$ cat src/rtl/bf8b_pkg.sv
// Shared types and constants for the cache fill sequencer.
package bf8b_pkg;

    // state      | meaning
    // ST_IDLE    | waiting for cpu_req
    // ST_LOOKUP  | registered cache lookup result arriving
    // ST_MEM_RD  | read miss, waiting on mem_ack
    // ST_MEM_WR  | write-through, waiting on mem_ack
    // ST_FILL    | one-cycle insert of {addr,data} into the cache
    // ST_RESP    | one-cycle completion pulse to the CPU
    typedef enum logic [2:0] {
        ST_IDLE   = 3'd0,
        ST_LOOKUP = 3'd1,
        ST_MEM_RD = 3'd2,
        ST_MEM_WR = 3'd3,
        ST_FILL   = 3'd4,
        ST_RESP   = 3'd5
    } fill_state_t;

    localparam int         MEM_TIMEOUT_DEFAULT = 255;
    localparam logic [7:0] ERR_DATA            = 8'hFF;

endpackage

$ cat src/rtl/wait_timer.sv
// Memory-wait timer: loads MAX-1 on clear, counts down while enabled,
// expire is asserted on the last permitted waiting cycle.
module wait_timer #(
    parameter int MAX = 255
) (
    input  logic clk_i,
    input  logic rst_ni,
    input  logic clear_i,
    input  logic enable_i,
    output logic expire_o
);

    localparam int            CW   = $clog2(MAX + 1);
    localparam logic [CW-1:0] LOAD = CW'(MAX - 1);

    logic [CW-1:0] cnt_q;
    logic [CW-1:0] cnt_d;

    always_comb begin
        cnt_d = cnt_q;
        if (clear_i) begin
            cnt_d = LOAD;
        end else if (enable_i && (cnt_q != '0)) begin
            cnt_d = cnt_q - CW'(1);
        end
    end

    always_ff @(posedge clk_i or negedge rst_ni) begin
        if (!rst_ni) begin
            cnt_q <= '0;
        end else begin
            cnt_q <= cnt_d;
        end
    end

    assign expire_o = enable_i && (cnt_q == '0);

endmodule

$ cat src/rtl/cache_fill_ctrl.sv
// CPU access sequencer for the lookup cache: hits served from the cache,
// misses fetched from memory and inserted, writes go through to memory.
module cache_fill_ctrl
    import bf8b_pkg::*;
#(
    parameter int ADDR_WIDTH = 8,
    parameter int DATA_WIDTH = 8,
    parameter int TIMEOUT    = MEM_TIMEOUT_DEFAULT
) (
    input  logic                  clk_i,
    input  logic                  rst_ni,
    input  logic                  cpu_req_i,
    input  logic                  cpu_we_i,
    input  logic [ADDR_WIDTH-1:0] cpu_addr_i,
    input  logic [DATA_WIDTH-1:0] cpu_wdata_i,
    output logic [DATA_WIDTH-1:0] cpu_rdata_o,
    output logic                  cpu_ready_o,
    output logic                  cpu_err_o,
    output logic                  busy_o,
    output logic [ADDR_WIDTH-1:0] lookup_addr_o,
    input  logic                  cache_hit_i,
    input  logic [DATA_WIDTH-1:0] cache_rdata_i,
    output logic                  cache_fill_o,
    output logic [ADDR_WIDTH-1:0] fill_addr_o,
    output logic [DATA_WIDTH-1:0] fill_data_o,
    output logic                  mem_req_o,
    output logic                  mem_we_o,
    output logic [ADDR_WIDTH-1:0] mem_addr_o,
    output logic [DATA_WIDTH-1:0] mem_wdata_o,
    input  logic [DATA_WIDTH-1:0] mem_rdata_i,
    input  logic                  mem_ack_i
);

    localparam logic [DATA_WIDTH-1:0] ERR_WORD = {DATA_WIDTH{ERR_DATA[0]}};

    fill_state_t           state_q, state_d;
    logic                  we_q, we_d;
    logic                  err_q, err_d;
    logic [ADDR_WIDTH-1:0] addr_q, addr_d;
    logic [DATA_WIDTH-1:0] wdata_q, wdata_d;
    logic [DATA_WIDTH-1:0] data_q, data_d;
    logic                  tmr_clear;
    logic                  tmr_en;
    logic                  tmr_expire;

    wait_timer #(
        .MAX (TIMEOUT)
    ) u_wait_timer (
        .clk_i    (clk_i),
        .rst_ni   (rst_ni),
        .clear_i  (tmr_clear),
        .enable_i (tmr_en),
        .expire_o (tmr_expire)
    );

    always_comb begin
        state_d   = state_q;
        we_d      = we_q;
        err_d     = err_q;
        addr_d    = addr_q;
        wdata_d   = wdata_q;
        data_d    = data_q;
        tmr_clear = 1'b0;
        tmr_en    = 1'b0;
        unique case (state_q)
            ST_IDLE: begin
                if (cpu_req_i) begin
                    we_d    = cpu_we_i;
                    addr_d  = cpu_addr_i;
                    wdata_d = cpu_wdata_i;
                    err_d   = 1'b0;
                    state_d = ST_LOOKUP;
                end
            end
            ST_LOOKUP: begin
                tmr_clear = 1'b1;
                if (we_q) begin
                    state_d = ST_MEM_WR;
                end else if (cache_hit_i) begin
                    data_d  = cache_rdata_i;
                    state_d = ST_RESP;
                end else begin
                    state_d = ST_MEM_RD;
                end
            end
            ST_MEM_RD, ST_MEM_WR: begin
                tmr_en = 1'b1;
                // an ack on the expiry cycle still completes normally
                if (mem_ack_i) begin
                    data_d  = (state_q == ST_MEM_WR) ? wdata_q : mem_rdata_i;
                    state_d = ST_FILL;
                end else if (tmr_expire) begin
                    err_d   = 1'b1;
                    data_d  = ERR_WORD;
                    state_d = ST_RESP;
                end
            end
            ST_FILL: begin
                state_d = ST_RESP;
            end
            ST_RESP: begin
                state_d = ST_IDLE;
            end
            default: begin
                state_d = ST_IDLE;
            end
        endcase
    end

    always_ff @(posedge clk_i or negedge rst_ni) begin
        if (!rst_ni) begin
            state_q <= ST_IDLE;
            we_q    <= 1'b0;
            err_q   <= 1'b0;
            addr_q  <= '0;
            wdata_q <= '0;
            data_q  <= ERR_WORD;
        end else begin
            state_q <= state_d;
            we_q    <= we_d;
            err_q   <= err_d;
            addr_q  <= addr_d;
            wdata_q <= wdata_d;
            data_q  <= data_d;
        end
    end

    // The cache registers its lookup, so the address must be presented
    // combinationally in IDLE for the result to land in LOOKUP.
    assign lookup_addr_o = ((state_q == ST_IDLE) && cpu_req_i) ? cpu_addr_i : addr_q;

    assign busy_o       = (state_q != ST_IDLE);
    assign mem_req_o    = (state_q == ST_MEM_RD) || (state_q == ST_MEM_WR);
    assign mem_we_o     = (state_q == ST_MEM_WR);
    assign mem_addr_o   = addr_q;
    assign mem_wdata_o  = wdata_q;
    assign cache_fill_o = (state_q == ST_FILL);
    assign fill_addr_o  = (state_q == ST_FILL) ? addr_q : '0;
    assign fill_data_o  = (state_q == ST_FILL) ? data_q : '0;
    assign cpu_ready_o  = (state_q == ST_RESP);
    assign cpu_err_o    = (state_q == ST_RESP) && err_q;
    assign cpu_rdata_o  = data_q;

endmodule

$ cat config.mk
export PLATFORM = asap7
export DESIGN_NAME = cache_fill_ctrl
export DESIGN_NICKNAME = d
export VERILOG_FILES = /design/src/rtl/bf8b_pkg.sv /design/src/rtl/wait_timer.sv /design/src/rtl/cache_fill_ctrl.sv
export SDC_FILE = /design/constraint.sdc
export NUM_CORES = 1
export LEC_CHECK = 0
export BUFFER_PORTS_ARGS = -buffer_cell BUFx4_ASAP7_75t_R
export CORE_MARGIN = 1.5
export CORE_UTILIZATION = 51
export CORNER = BC
export DETAILED_ROUTE_END_ITERATION = 8
export GPL_TIMING_DRIVEN = 0
export PLACE_DENSITY = 0.86
export SETUP_SLACK_MARGIN = 30.0
export SYNTH_ARGS = -nofsm -noshare
export SYNTH_HDL_FRONTEND = slang
export SYNTH_SLANG_ARGS = --single-unit
$ cat constraint.sdc
# times in ps, capacitances in fF
create_clock -name clk_i -period 230 [get_ports clk_i]
set_input_delay 0 -clock clk_i [delete_from_list [all_inputs] [get_ports clk_i]]
set_output_delay 0 -clock clk_i [all_outputs]
set_load 2 [all_outputs]
==> flow_metrics.env, run 1 <==
export IMPL_status="finished clean"
export IMPL_ant_nets=0
export IMPL_synth_common_cells="37 x DFFASRHQNx1, 37 x INVx1, 31 x AO21x1, 27 x AND2x2, 18 x NOR2x1"
export IMPL_dp_hpwl_um=657
export IMPL_worstSetupStartpoint="state_q[1]"
export IMPL_grt_max_degree=38
export IMPL_rsz0062_at_grt="true"
export IMPL_crit_top_cell="BUFx6f"
export IMPL_ys_top_cells_by_area="DFFASRHQNx1 43%, AO21x1 8.2%, AND2x2 7.2%"
export IMPL_drive_above_1_share_pct=57.3
export IMPL_worstRegToRegCells=6
export IMPL_start_util_pct=52.6
export IMPL_wl_m4_um=157
export IMPL_die_x_um=11.0
export IMPL_fmax_mhz=4890
export IMPL_critPathSlowestCell="DFFASRHQNx1"
export IMPL_cts_num_sinks=37
export IMPL_clock_latency_ps=41
export IMPL_routedWlPerCell_um=2.15
export IMPL_setup_worst_path_end="lookup_addr_o[0]"
export IMPL_r2r_slack_ps=35
export IMPL_viasPerCell=6.43
export IMPL_yosysTopAreaCell="DFFASRHQNx1"
export IMPL_crit_buf_inv=4
export IMPL_critPathArrivalTime_ps=204
export IMPL_maxSlewHeadroom_pct=60.2
export IMPL_coreArea_sq_um=62.6
export IMPL_worst_pin_slew_ps=127
export IMPL_grt_overflow_total=0
export IMPL_ys_ff_latch=37
export IMPL_min_path_type="input port to register"
export IMPL_first_pass_iters=3
export IMPL_ys_types=32
export IMPL_cp_data_required_time_ps=230
export IMPL_drtIter0Drc=59
export IMPL_synth_area_per_cell_sq_um=0.141
export IMPL_m2Wirelength_um=309
export IMPL_drc_errors=0
export IMPL_multiInputGateArea_sq_um=16.1
export IMPL_worst_hold_slack_ps=0.176
export IMPL_path_depth=7
export IMPL_final_max_slew_violation_count=0
export IMPL_dieArea_sq_um=122
export IMPL_portBuffers=91
export IMPL_io_pins=92
export IMPL_cts_tree="done"
export IMPL_htreeDepth=2
export IMPL_fin_nets=477
export IMPL_m3WireLength_um=538
export IMPL_worst_path_max_fanout=8
export IMPL_netlist_area_sq_um=32.9
export IMPL_crit_family="buffers and inverters"
export IMPL_diodes=0
export IMPL_crit_path_cell_trace="BUFx6f, AND4x1, BUFx6f, BUFx12f, NOR2x1, AO21x1, BUFx4f"
export IMPL_gp_congestion=0.573
export IMPL_cts_buffer_depth=2
export IMPL_power_density_nw_per_um2=36300
export IMPL_synth_cells=233
export IMPL_hold_viol=0
export IMPL_worstSetupPathType="register to primary output"
export IMPL_seq_area_sq_um=14.0
export IMPL_finClkSkew_ps=4.09
export IMPL_placed_area_sq_um=45.4
export IMPL_synth_top_area_share_pct=42.6
export IMPL_grt_pass1_vias=3109
export IMPL_critPathLaunchType="register"
export IMPL_vias=3204
export IMPL_ir_drop_uv=8460
export IMPL_end_kind="primary output"
export IMPL_fp_dieH_um=11.0
export IMPL_synth_top_flop_cell="DFFASRHQNx1"
export IMPL_path_clk_slew_ps=28
export IMPL_ys_async_sr_fraction_pct=100
export IMPL_final_cell_area_sq_um=52.6
export IMPL_cts_root_buf="BUFx2"
export IMPL_setup_tns_ps=0
export IMPL_final_util_pct=84.0
export IMPL_r2r_end="state_q[0]"
export IMPL_fin_crit_ps=204
export IMPL_finalSetupViolations=0
export IMPL_track_usage_pct=10.3
export IMPL_ys_seq_area_share_pct=42.6
export IMPL_rows=29
export IMPL_slowest_delay_ps=45
export IMPL_cts_buffers=5
export IMPL_grt_pass1_wl_um=1590
export IMPL_cap_violations=0
export IMPL_area_growth_pct=59.9
export IMPL_p_leak_nw=29.4
export IMPL_finalWirelength_um=1070
export IMPL_yosysWarningCount=1
export IMPL_r2r_start="u_wait_timer.cnt_q[0]"
export IMPL_finalCritPeriodShare_pct=88.8
export IMPL_num_fill_cells=221
-- layout by cell type (no fill, tap or decap), types with 10 or more instances in the layout --
master	Yosys	layout
INVx1	37	37
DFFASRHQNx1	37	37
BUFx2	7	67
NOR2x1	18	15
BUFx4	0	83
AO21x1	31	31
BUFx3	2	18
OA21x2	10	10
TIEHIx1	1	37
AND2x2	27	27
-- where the power goes --
part	total, mW	internal, mW	switching, mW
sequential	0.477	0.392	0.0853
combinational	1.25	0.675	0.579
clock	0.179	0.0935	0.0854
-- logic make-up after synthesis --
| kind of cell | share of synthesized area (%) |
|---|---|
| simple gates | 22.4 |
| other cells | 0.133 |
| xor+xnor | 0.488 |
| buf+inv | 8.87 |
| compound gates | 25.5 |
| flops | 42.6 |
-- cell type report --
type | instances | area share (%)
inverter | 38 | 3.19
tie | 37 | 3.08
sequential | 37 | 26.7
timing repair buffer | 163 | 28.3
multi-input combinational | 144 | 30.7
tap | 58 | 3.22
buffer | 13 | 3.16
clock buffer | 8 | 1.72
-- worst min path at each step --
stage                  startpoint             end  cells after the start
finish              cpu_addr_i[6]   mem_addr_o[6]                      4
global route        cpu_addr_i[6]   mem_addr_o[6]                      4
CTS                 cpu_addr_i[5]   mem_addr_o[5]                      4
detailed placement         rst_ni   mem_addr_o[4]                      1
global placement           rst_ni   mem_addr_o[4]                      1
floorplan                  rst_ni  cpu_rdata_o[0]                      0
-- worst min-delay path, cell delays in order --
cell	delay, ps
BUFx2	10
BUFx4	17
BUFx2	12
AO21x1	16
-- state kept, by name, indices dropped and copies added (netlist names) --
signal / flops
cpu_rdata_o: 8
mem_addr_o: 8
mem_wdata_o: 8
u_wait_timer.cnt_q: 8
state_q: 3
err_q: 1
we_q: 1
-- stage by stage --
stage	total power [mW]	cells	setup slack [ps]
3_5_place_dp	1.53	418	49.5
3_3_place_gp	1.52	418	52.5
6_report	1.91	498	25.7
5_1_grt	1.96	498	22.0
4_1_cts	1.85	496	28.5
2_1_floorplan	1.17	269	58.8
-- routing by layer --
layer  vias to the layer above  track usage [%]  share of wire, %
M4                          68             5.03                15
M3                         354             22.2                50
M1                        1142                -                 -
M6                           0                0                 0
M5                           0             4.18               6.2
M7                           -                0                 0
M2                        1640             18.7                29
-- repair_timing --
item | in CTS | in global routing
hold buffers | 57 | 0
setup buffers | 13 | 2
pin swaps | 1 | 2
resized for setup | 17 | 4
endpoints found under the setup margin | 18 | 9
hold endpoints to repair | 65 | 0
Power figures use the tool's default switching activity.
==> run 2, diff against run 1 <==
- SYNTH_HIERARCHICAL: default -> 1
- SYNTH_MINIMUM_KEEP_SIZE: default -> 0
==> flow_metrics.env, run 2 <==
export IMPL_hold_viol=0
export IMPL_gp_congestion=0.553
export IMPL_fp_dieH_um=10.9
export IMPL_htreeDepth=2
export IMPL_synth_top_flop_cell="DFFASRHQNx1"
export IMPL_area_growth_pct=64.4
export IMPL_cts_buffer_depth=2
export IMPL_m3WireLength_um=597
export IMPL_cts_buffers=5
export IMPL_portBuffers=91
export IMPL_cts_tree="done"
export IMPL_synth_cells=237
export IMPL_drc_errors=0
export IMPL_ys_top_cells_by_area="DFFASRHQNx1 44%, AO21x1 9.5%, AND2x2 7.6%"
export IMPL_cts_num_sinks=37
export IMPL_path_clk_slew_ps=27
export IMPL_cap_violations=0
export IMPL_min_delay_start="mem_ack_i"
export IMPL_start_util_pct=53.9
export IMPL_worst_path_max_fanout=7
export IMPL_critPathArrivalTime_ps=270
export IMPL_drtIter0Drc=46
export IMPL_rows=28
export IMPL_fmax_mhz=4080
export IMPL_final_cell_area_sq_um=52.8
export IMPL_finalWirelength_um=1130
export IMPL_clock_latency_ps=40
export IMPL_final_cell_mix="83 x BUFx4, 71 x BUFx2, 37 x DFFASRHQNx1, 37 x TIEHIx1"
export IMPL_finClkSkew_ps=4.45
export IMPL_holdPathEnd="state_q[0]"
export IMPL_die_x_um=10.9
export IMPL_m2Wirelength_um=289
export IMPL_setup_tns_ps=-115
export IMPL_status="finished with violations"
export IMPL_worst_hold_slack_ps=2.15
export IMPL_grt_pass1_vias=3107
export IMPL_holdPathStages=4
export IMPL_power_density_nw_per_um2=35000
export IMPL_rsz0062_at_grt="true"
export IMPL_placed_area_sq_um=45.0
export IMPL_synth_area_per_cell_sq_um=0.136
export IMPL_dp_hpwl_um=655
export IMPL_finalCritPeriodShare_pct=106
export IMPL_num_fill_cells=195
export IMPL_r2r_start="state_q[1]"
export IMPL_worst_pin_slew_ps=133
export IMPL_maxSlewHeadroom_pct=58.6
export IMPL_fin_nets=489
export IMPL_ys_seq_area_share_pct=43.6
export IMPL_worstSetupPathType="register to register"
export IMPL_synth_top_area_share_pct=43.6
export IMPL_violations="setup timing"
export IMPL_worstRegToRegCells=11
export IMPL_ys_ff_latch=37
export IMPL_grt_max_degree=38
export IMPL_cts_root_buf="BUFx2"
export IMPL_ys_types=33
export IMPL_netlist_area_sq_um=32.1
export IMPL_diodes=0
export IMPL_layout_setup_ws_ps=-14.9
export IMPL_viasPerCell=6.49
export IMPL_first_pass_iters=4
export IMPL_coreArea_sq_um=59.6
export IMPL_routedWlPerCell_um=2.24
export IMPL_vias=3286
export IMPL_ant_nets=0
export IMPL_min_path_type="input port to register"
export IMPL_io_pins=92
export IMPL_grt_overflow_total=0
export IMPL_synth_most_common_cell="DFFASRHQNx1"
export IMPL_finalSetupViolations=8
export IMPL_wl_m4_um=157
export IMPL_end_kind="register"
export IMPL_critPathLaunchType="register"
export IMPL_r2r_end="cpu_rdata_o[0]"
export IMPL_final_util_pct=88.6
export IMPL_final_common_cell="BUFx4"
export IMPL_dieArea_sq_um=120
export IMPL_drive_above_1_share_pct=55.6
export IMPL_fin_crit_ps=245
export IMPL_ys_async_sr_fraction_pct=100
export IMPL_grt_pass1_wl_um=1570
export IMPL_track_usage_pct=10.4
export IMPL_ir_drop_uv=7670
export IMPL_yosysTopAreaCell="DFFASRHQNx1"
export IMPL_r2r_slack_ps=-15
export IMPL_yosysWarningCount=33
export IMPL_p_leak_nw=30.7
export IMPL_synth_common_cells="37 x DFFASRHQNx1, 35 x AO21x1, 35 x INVx1, 28 x AND2x2, 19 x NOR2x1"
export IMPL_final_max_slew_violation_count=0
export IMPL_cp_data_required_time_ps=255
run 2: cell count changes in the layout (fill, tap and decap cells not counted), sizes merged, moves of 3 or more:
cell   delta
OA21      -6
OAI21     +9
OA22      -8
BUF       +9
AND4      +3
AO31      -7
AO221     -3
OAI22     +7
AO21      +6
run 2: how the worst max path moves through the flow:
stage	startpoint	end	slack [ps]	cells after the start
floorplan	state_q[1]	cpu_rdata_o[3]	-10	11
global placement	state_q[1]	cpu_rdata_o[3]	-17	11
detailed placement	state_q[1]	cpu_rdata_o[3]	-19	11
CTS	state_q[1]	cpu_rdata_o[3]	-5	11
global route	state_q[1]	cpu_rdata_o[7]	-17	11
finish	state_q[1]	cpu_rdata_o[0]	-15	11
run 2: kinds of logic (layout without fill, tap and decap cells):
logic type	after synthesis	after routing	synth area share, %
AND/OR/NAND/NOR	78	78	22.4
buffers and inverters	51	229	10.6
AO/OA/AOI/OAI	67	67	22.1
XOR/XNOR	2	2	0.998
other	2	37	0.272
flip-flops	37	37	43.6
run 2: final cells by class:
| type | instances | area (sq um) | area share (%) |
|---|---|---|---|
| multi-input cells | 147 | 15.3 | 28.9 |
| well taps | 56 | 1.63 | 3.09 |
| repair buffers | 172 | 15.8 | 30.0 |
| clock buffers | 6 | 0.598 | 1.13 |
| inverters | 36 | 1.63 | 3.09 |
| plain buffers | 15 | 2.22 | 4.19 |
| flip-flops and latches | 37 | 14.0 | 26.5 |
| tie cells | 37 | 1.62 | 3.06 |
run 2: what timing repair did:
action                     CTS  global route
setup buffers               12             4
pin swaps                    2             0
hold buffers                57             6
setup endpoints to repair   34            40
cloned                       2             0
resized for setup           24             4
hold endpoints to repair    65             6
run 2: through the flow:
stage	worst slack (ps)	power, mW	instances
5_1_grt	-17.4	1.89	506
3_5_place_dp	-18.9	1.53	419
6_report	-14.9	1.85	506
2_1_floorplan	-9.62	1.18	272
3_3_place_gp	-16.5	1.52	419
4_1_cts	-4.51	1.78	496
run 2: routing by layer:
metal | vias up | share of wire [%] | GRT usage (%)
M1 | 1151 | - | -
M2 | 1692 | 26 | 18.1
M3 | 368 | 53 | 22.7
M4 | 75 | 14 | 4.56
M5 | 0 | 7.8 | 5.05
M6 | 0 | 0 | 0
M7 | - | 0 | 0
run 2: worst max-delay path: stages (launching register included):
cell and delay [ps]:
DFFASRHQNx1 49, BUFx6f 17, INVx4 5, AND2x4 14, BUFx12f 12, AND4x2 26
AND3x1 23, OR2x2 18, OA21x2 19, BUFx6f 16, NAND2x2 14, OAI21x1 12
run 2: power by group:
part,switching (mW),total (mW),leakage (nW),internal [mW]
sequential,0.0935,0.475,4.36,0.382
combinational,0.581,1.24,25.9,0.656
clock,0.0797,0.138,0.446,0.0587
==> run 3, diff against run 2 <==
- CORE_UTILIZATION: 51 -> 46
- PLACE_DENSITY: 0.86 -> 0.82
- clock period: 230 -> 210 ps (I/O delays scaled with it)
==> flow_metrics.env, run 3 (synthesis results as in run 2) <==
export IMPL_fin_crit_ps=238
export IMPL_critPathArrivalTime_ps=266
export IMPL_die_x_um=11.4
export IMPL_power_frac_seq_pct=23.5
export IMPL_finalWirelength_um=1150
export IMPL_cts_buffers=5
export IMPL_final_cell_mix="79 x BUFx4, 72 x BUFx2, 37 x DFFASRHQNx1, 37 x TIEHIx1, 35 x AO21x1"
export IMPL_worst_path_max_fanout=5
export IMPL_crit_buf_inv=4
export IMPL_worstSetupPathType="register to register"
export IMPL_grt_overflow_total=0
export IMPL_drc_errors=0
export IMPL_slowest_delay_ps=51
export IMPL_grt_max_degree=38
export IMPL_rsz0062_at_grt="true"
export IMPL_rows=30
export IMPL_vias=3326
export IMPL_path_clk_slew_ps=27
export IMPL_violations="setup timing"
export IMPL_clock_latency_ps=39
export IMPL_num_fill_cells=259
export IMPL_coreArea_sq_um=67.4
export IMPL_dieArea_sq_um=129
export IMPL_crit_path_cell_trace="BUFx6f, INVx4, AND2x4, BUFx12f, AND4x2, AND3x1, OR2x2, OA21x2, BUFx6f, AND2x4, AO31x2"
export IMPL_finalCritPeriodShare_pct=114
export IMPL_dp_hpwl_um=628
export IMPL_maxSlewHeadroom_pct=54.7
export IMPL_cap_violations=0
export IMPL_cts_num_sinks=37
export IMPL_grt_pass1_wl_um=1500
export IMPL_first_pass_iters=4
export IMPL_fp_dieH_um=11.4
export IMPL_internal_power_mw=1.33
export IMPL_ir_drop_uv=9000
export IMPL_cp_data_required_time_ps=237
export IMPL_end_kind="register"
export IMPL_min_path_type="input port to register"
export IMPL_r2r_slack_ps=-28
export IMPL_drtIter0Drc=56
export IMPL_grt_pass1_vias=3003
export IMPL_area_growth_pct=75.6
export IMPL_power_switching_mw=0.888
export IMPL_critPathLaunchType="register"
export IMPL_routedWlPerCell_um=2.16
export IMPL_fmax_mhz=4190
export IMPL_m3WireLength_um=606
export IMPL_cts_root_buf="BUFx2"
export IMPL_final_util_pct=83.8
export IMPL_portBuffers=91
export IMPL_htreeDepth=2
export IMPL_io_pins=92
export IMPL_layout_setup_ws_ps=-28.4
export IMPL_gp_congestion=0.563
export IMPL_viasPerCell=6.24
export IMPL_cts_buffer_depth=2
export IMPL_worst_pin_slew_ps=145
export IMPL_pwr_share_clk_pct=6.4
export IMPL_diodes=0
export IMPL_fin_nets=510
export IMPL_p_total_mw=2.22
export IMPL_status="finished with violations"
export IMPL_wl_m4_um=143
export IMPL_finClkSkew_ps=3.69
export IMPL_track_usage_pct=9.46
export IMPL_switching_share_pct=40.1
export IMPL_power_density_nw_per_um2=39300
export IMPL_finalSetupViolations=34
export IMPL_hold_viol=0
export IMPL_p_leak_nw=34.6
export IMPL_critPathSlowestCell="DFFASRHQNx1"
export IMPL_final_common_cell="BUFx4"
export IMPL_drive_above_1_share_pct=57.9
export IMPL_final_max_slew_violation_count=0
export IMPL_power_share_combinational_pct=70.1
export IMPL_m2Wirelength_um=328
export IMPL_start_util_pct=47.7
export IMPL_ant_nets=0
export IMPL_crit_family="simple AND/OR/NAND/NOR gates"
export IMPL_cts_tree="done"
-- run 3: final timing paths --
check                                from                     to  cells past startpoint
max                            state_q[1]         cpu_rdata_o[3]                     11
min                        cpu_wdata_i[1]         mem_wdata_o[1]                      4
max in group asynchronous          rst_ni         cpu_rdata_o[4]                      3
min reg2reg                         err_q                  err_q                      1
min in group asynchronous          rst_ni  u_wait_timer/cnt_q[3]                      3
max reg2reg                    state_q[1]         cpu_rdata_o[3]                     11
-- run 3: per-stage QoR --
stage                     area (sq um)  instances  TNS (ps)  setup slack [ps]  hold WS [ps]
final                             56.4        533      -376             -28.4         0.481
after detailed placement          45.1        423      -324             -38.9          15.4
after CTS                         52.6        509      -185             -22.4        0.0520
after floorplan                   34.1        272      -212             -29.6         -25.8
after global placement            45.1        423      -305             -37.1          14.9
after global routing              56.4        533      -516             -31.0         0.457
-- run 3: area by class of cell --
| type | count | area [sq um] | share of cell area (%) |
|---|---|---|---|
| inverter | 36 | 1.75 | 3.10 |
| timing repair buffer | 193 | 18.5 | 32.8 |
| multi-input combinational | 147 | 15.9 | 28.2 |
| tie | 37 | 1.62 | 2.87 |
| sequential | 37 | 14.0 | 24.9 |
| tap | 60 | 1.75 | 3.10 |
| buffer | 15 | 2.27 | 4.03 |
| clock buffer | 8 | 0.583 | 1.03 |
-- run 3: power groups by stage --
stage	Sequential [mW]	Clock, mW	Combinational, mW
floorplan	0.501	0	0.792
global placement	0.507	0	1.16
detailed placement	0.509	0	1.17
CTS	0.508	0.139	1.32
global route	0.525	0.146	1.60
finish	0.521	0.141	1.55
-- run 3: timing repair --
| item | CTS | global route |
|---|---|---|
| pin swaps | 4 | 15 |
| resized for setup | 27 | 40 |
| hold endpoints to repair | 65 | 1 |
| setup buffers | 16 | 22 |
| gates cloned | 2 | 1 |
| hold buffers | 60 | 1 |
| endpoints found under the setup margin | 40 | 52 |
-- run 3: per-layer routing --
| metal | track usage [%] | vias to the layer above | part of all wire, % |
|---|---|---|---|
| M1 | - | 1195 | - |
| M2 | 17.6 | 1720 | 28 |
| M3 | 21.0 | 339 | 53 |
| M4 | 3.37 | 72 | 12 |
| M5 | 3.74 | 0 | 6.3 |
| M6 | 0 | 0 | 0 |
| M7 | 0 | - | 0 |
-- run 3: worst min-delay path, stage by stage --
cell and delay [ps]:
BUFx2 11, BUFx4 17, BUFx2 13, AO21x1 15
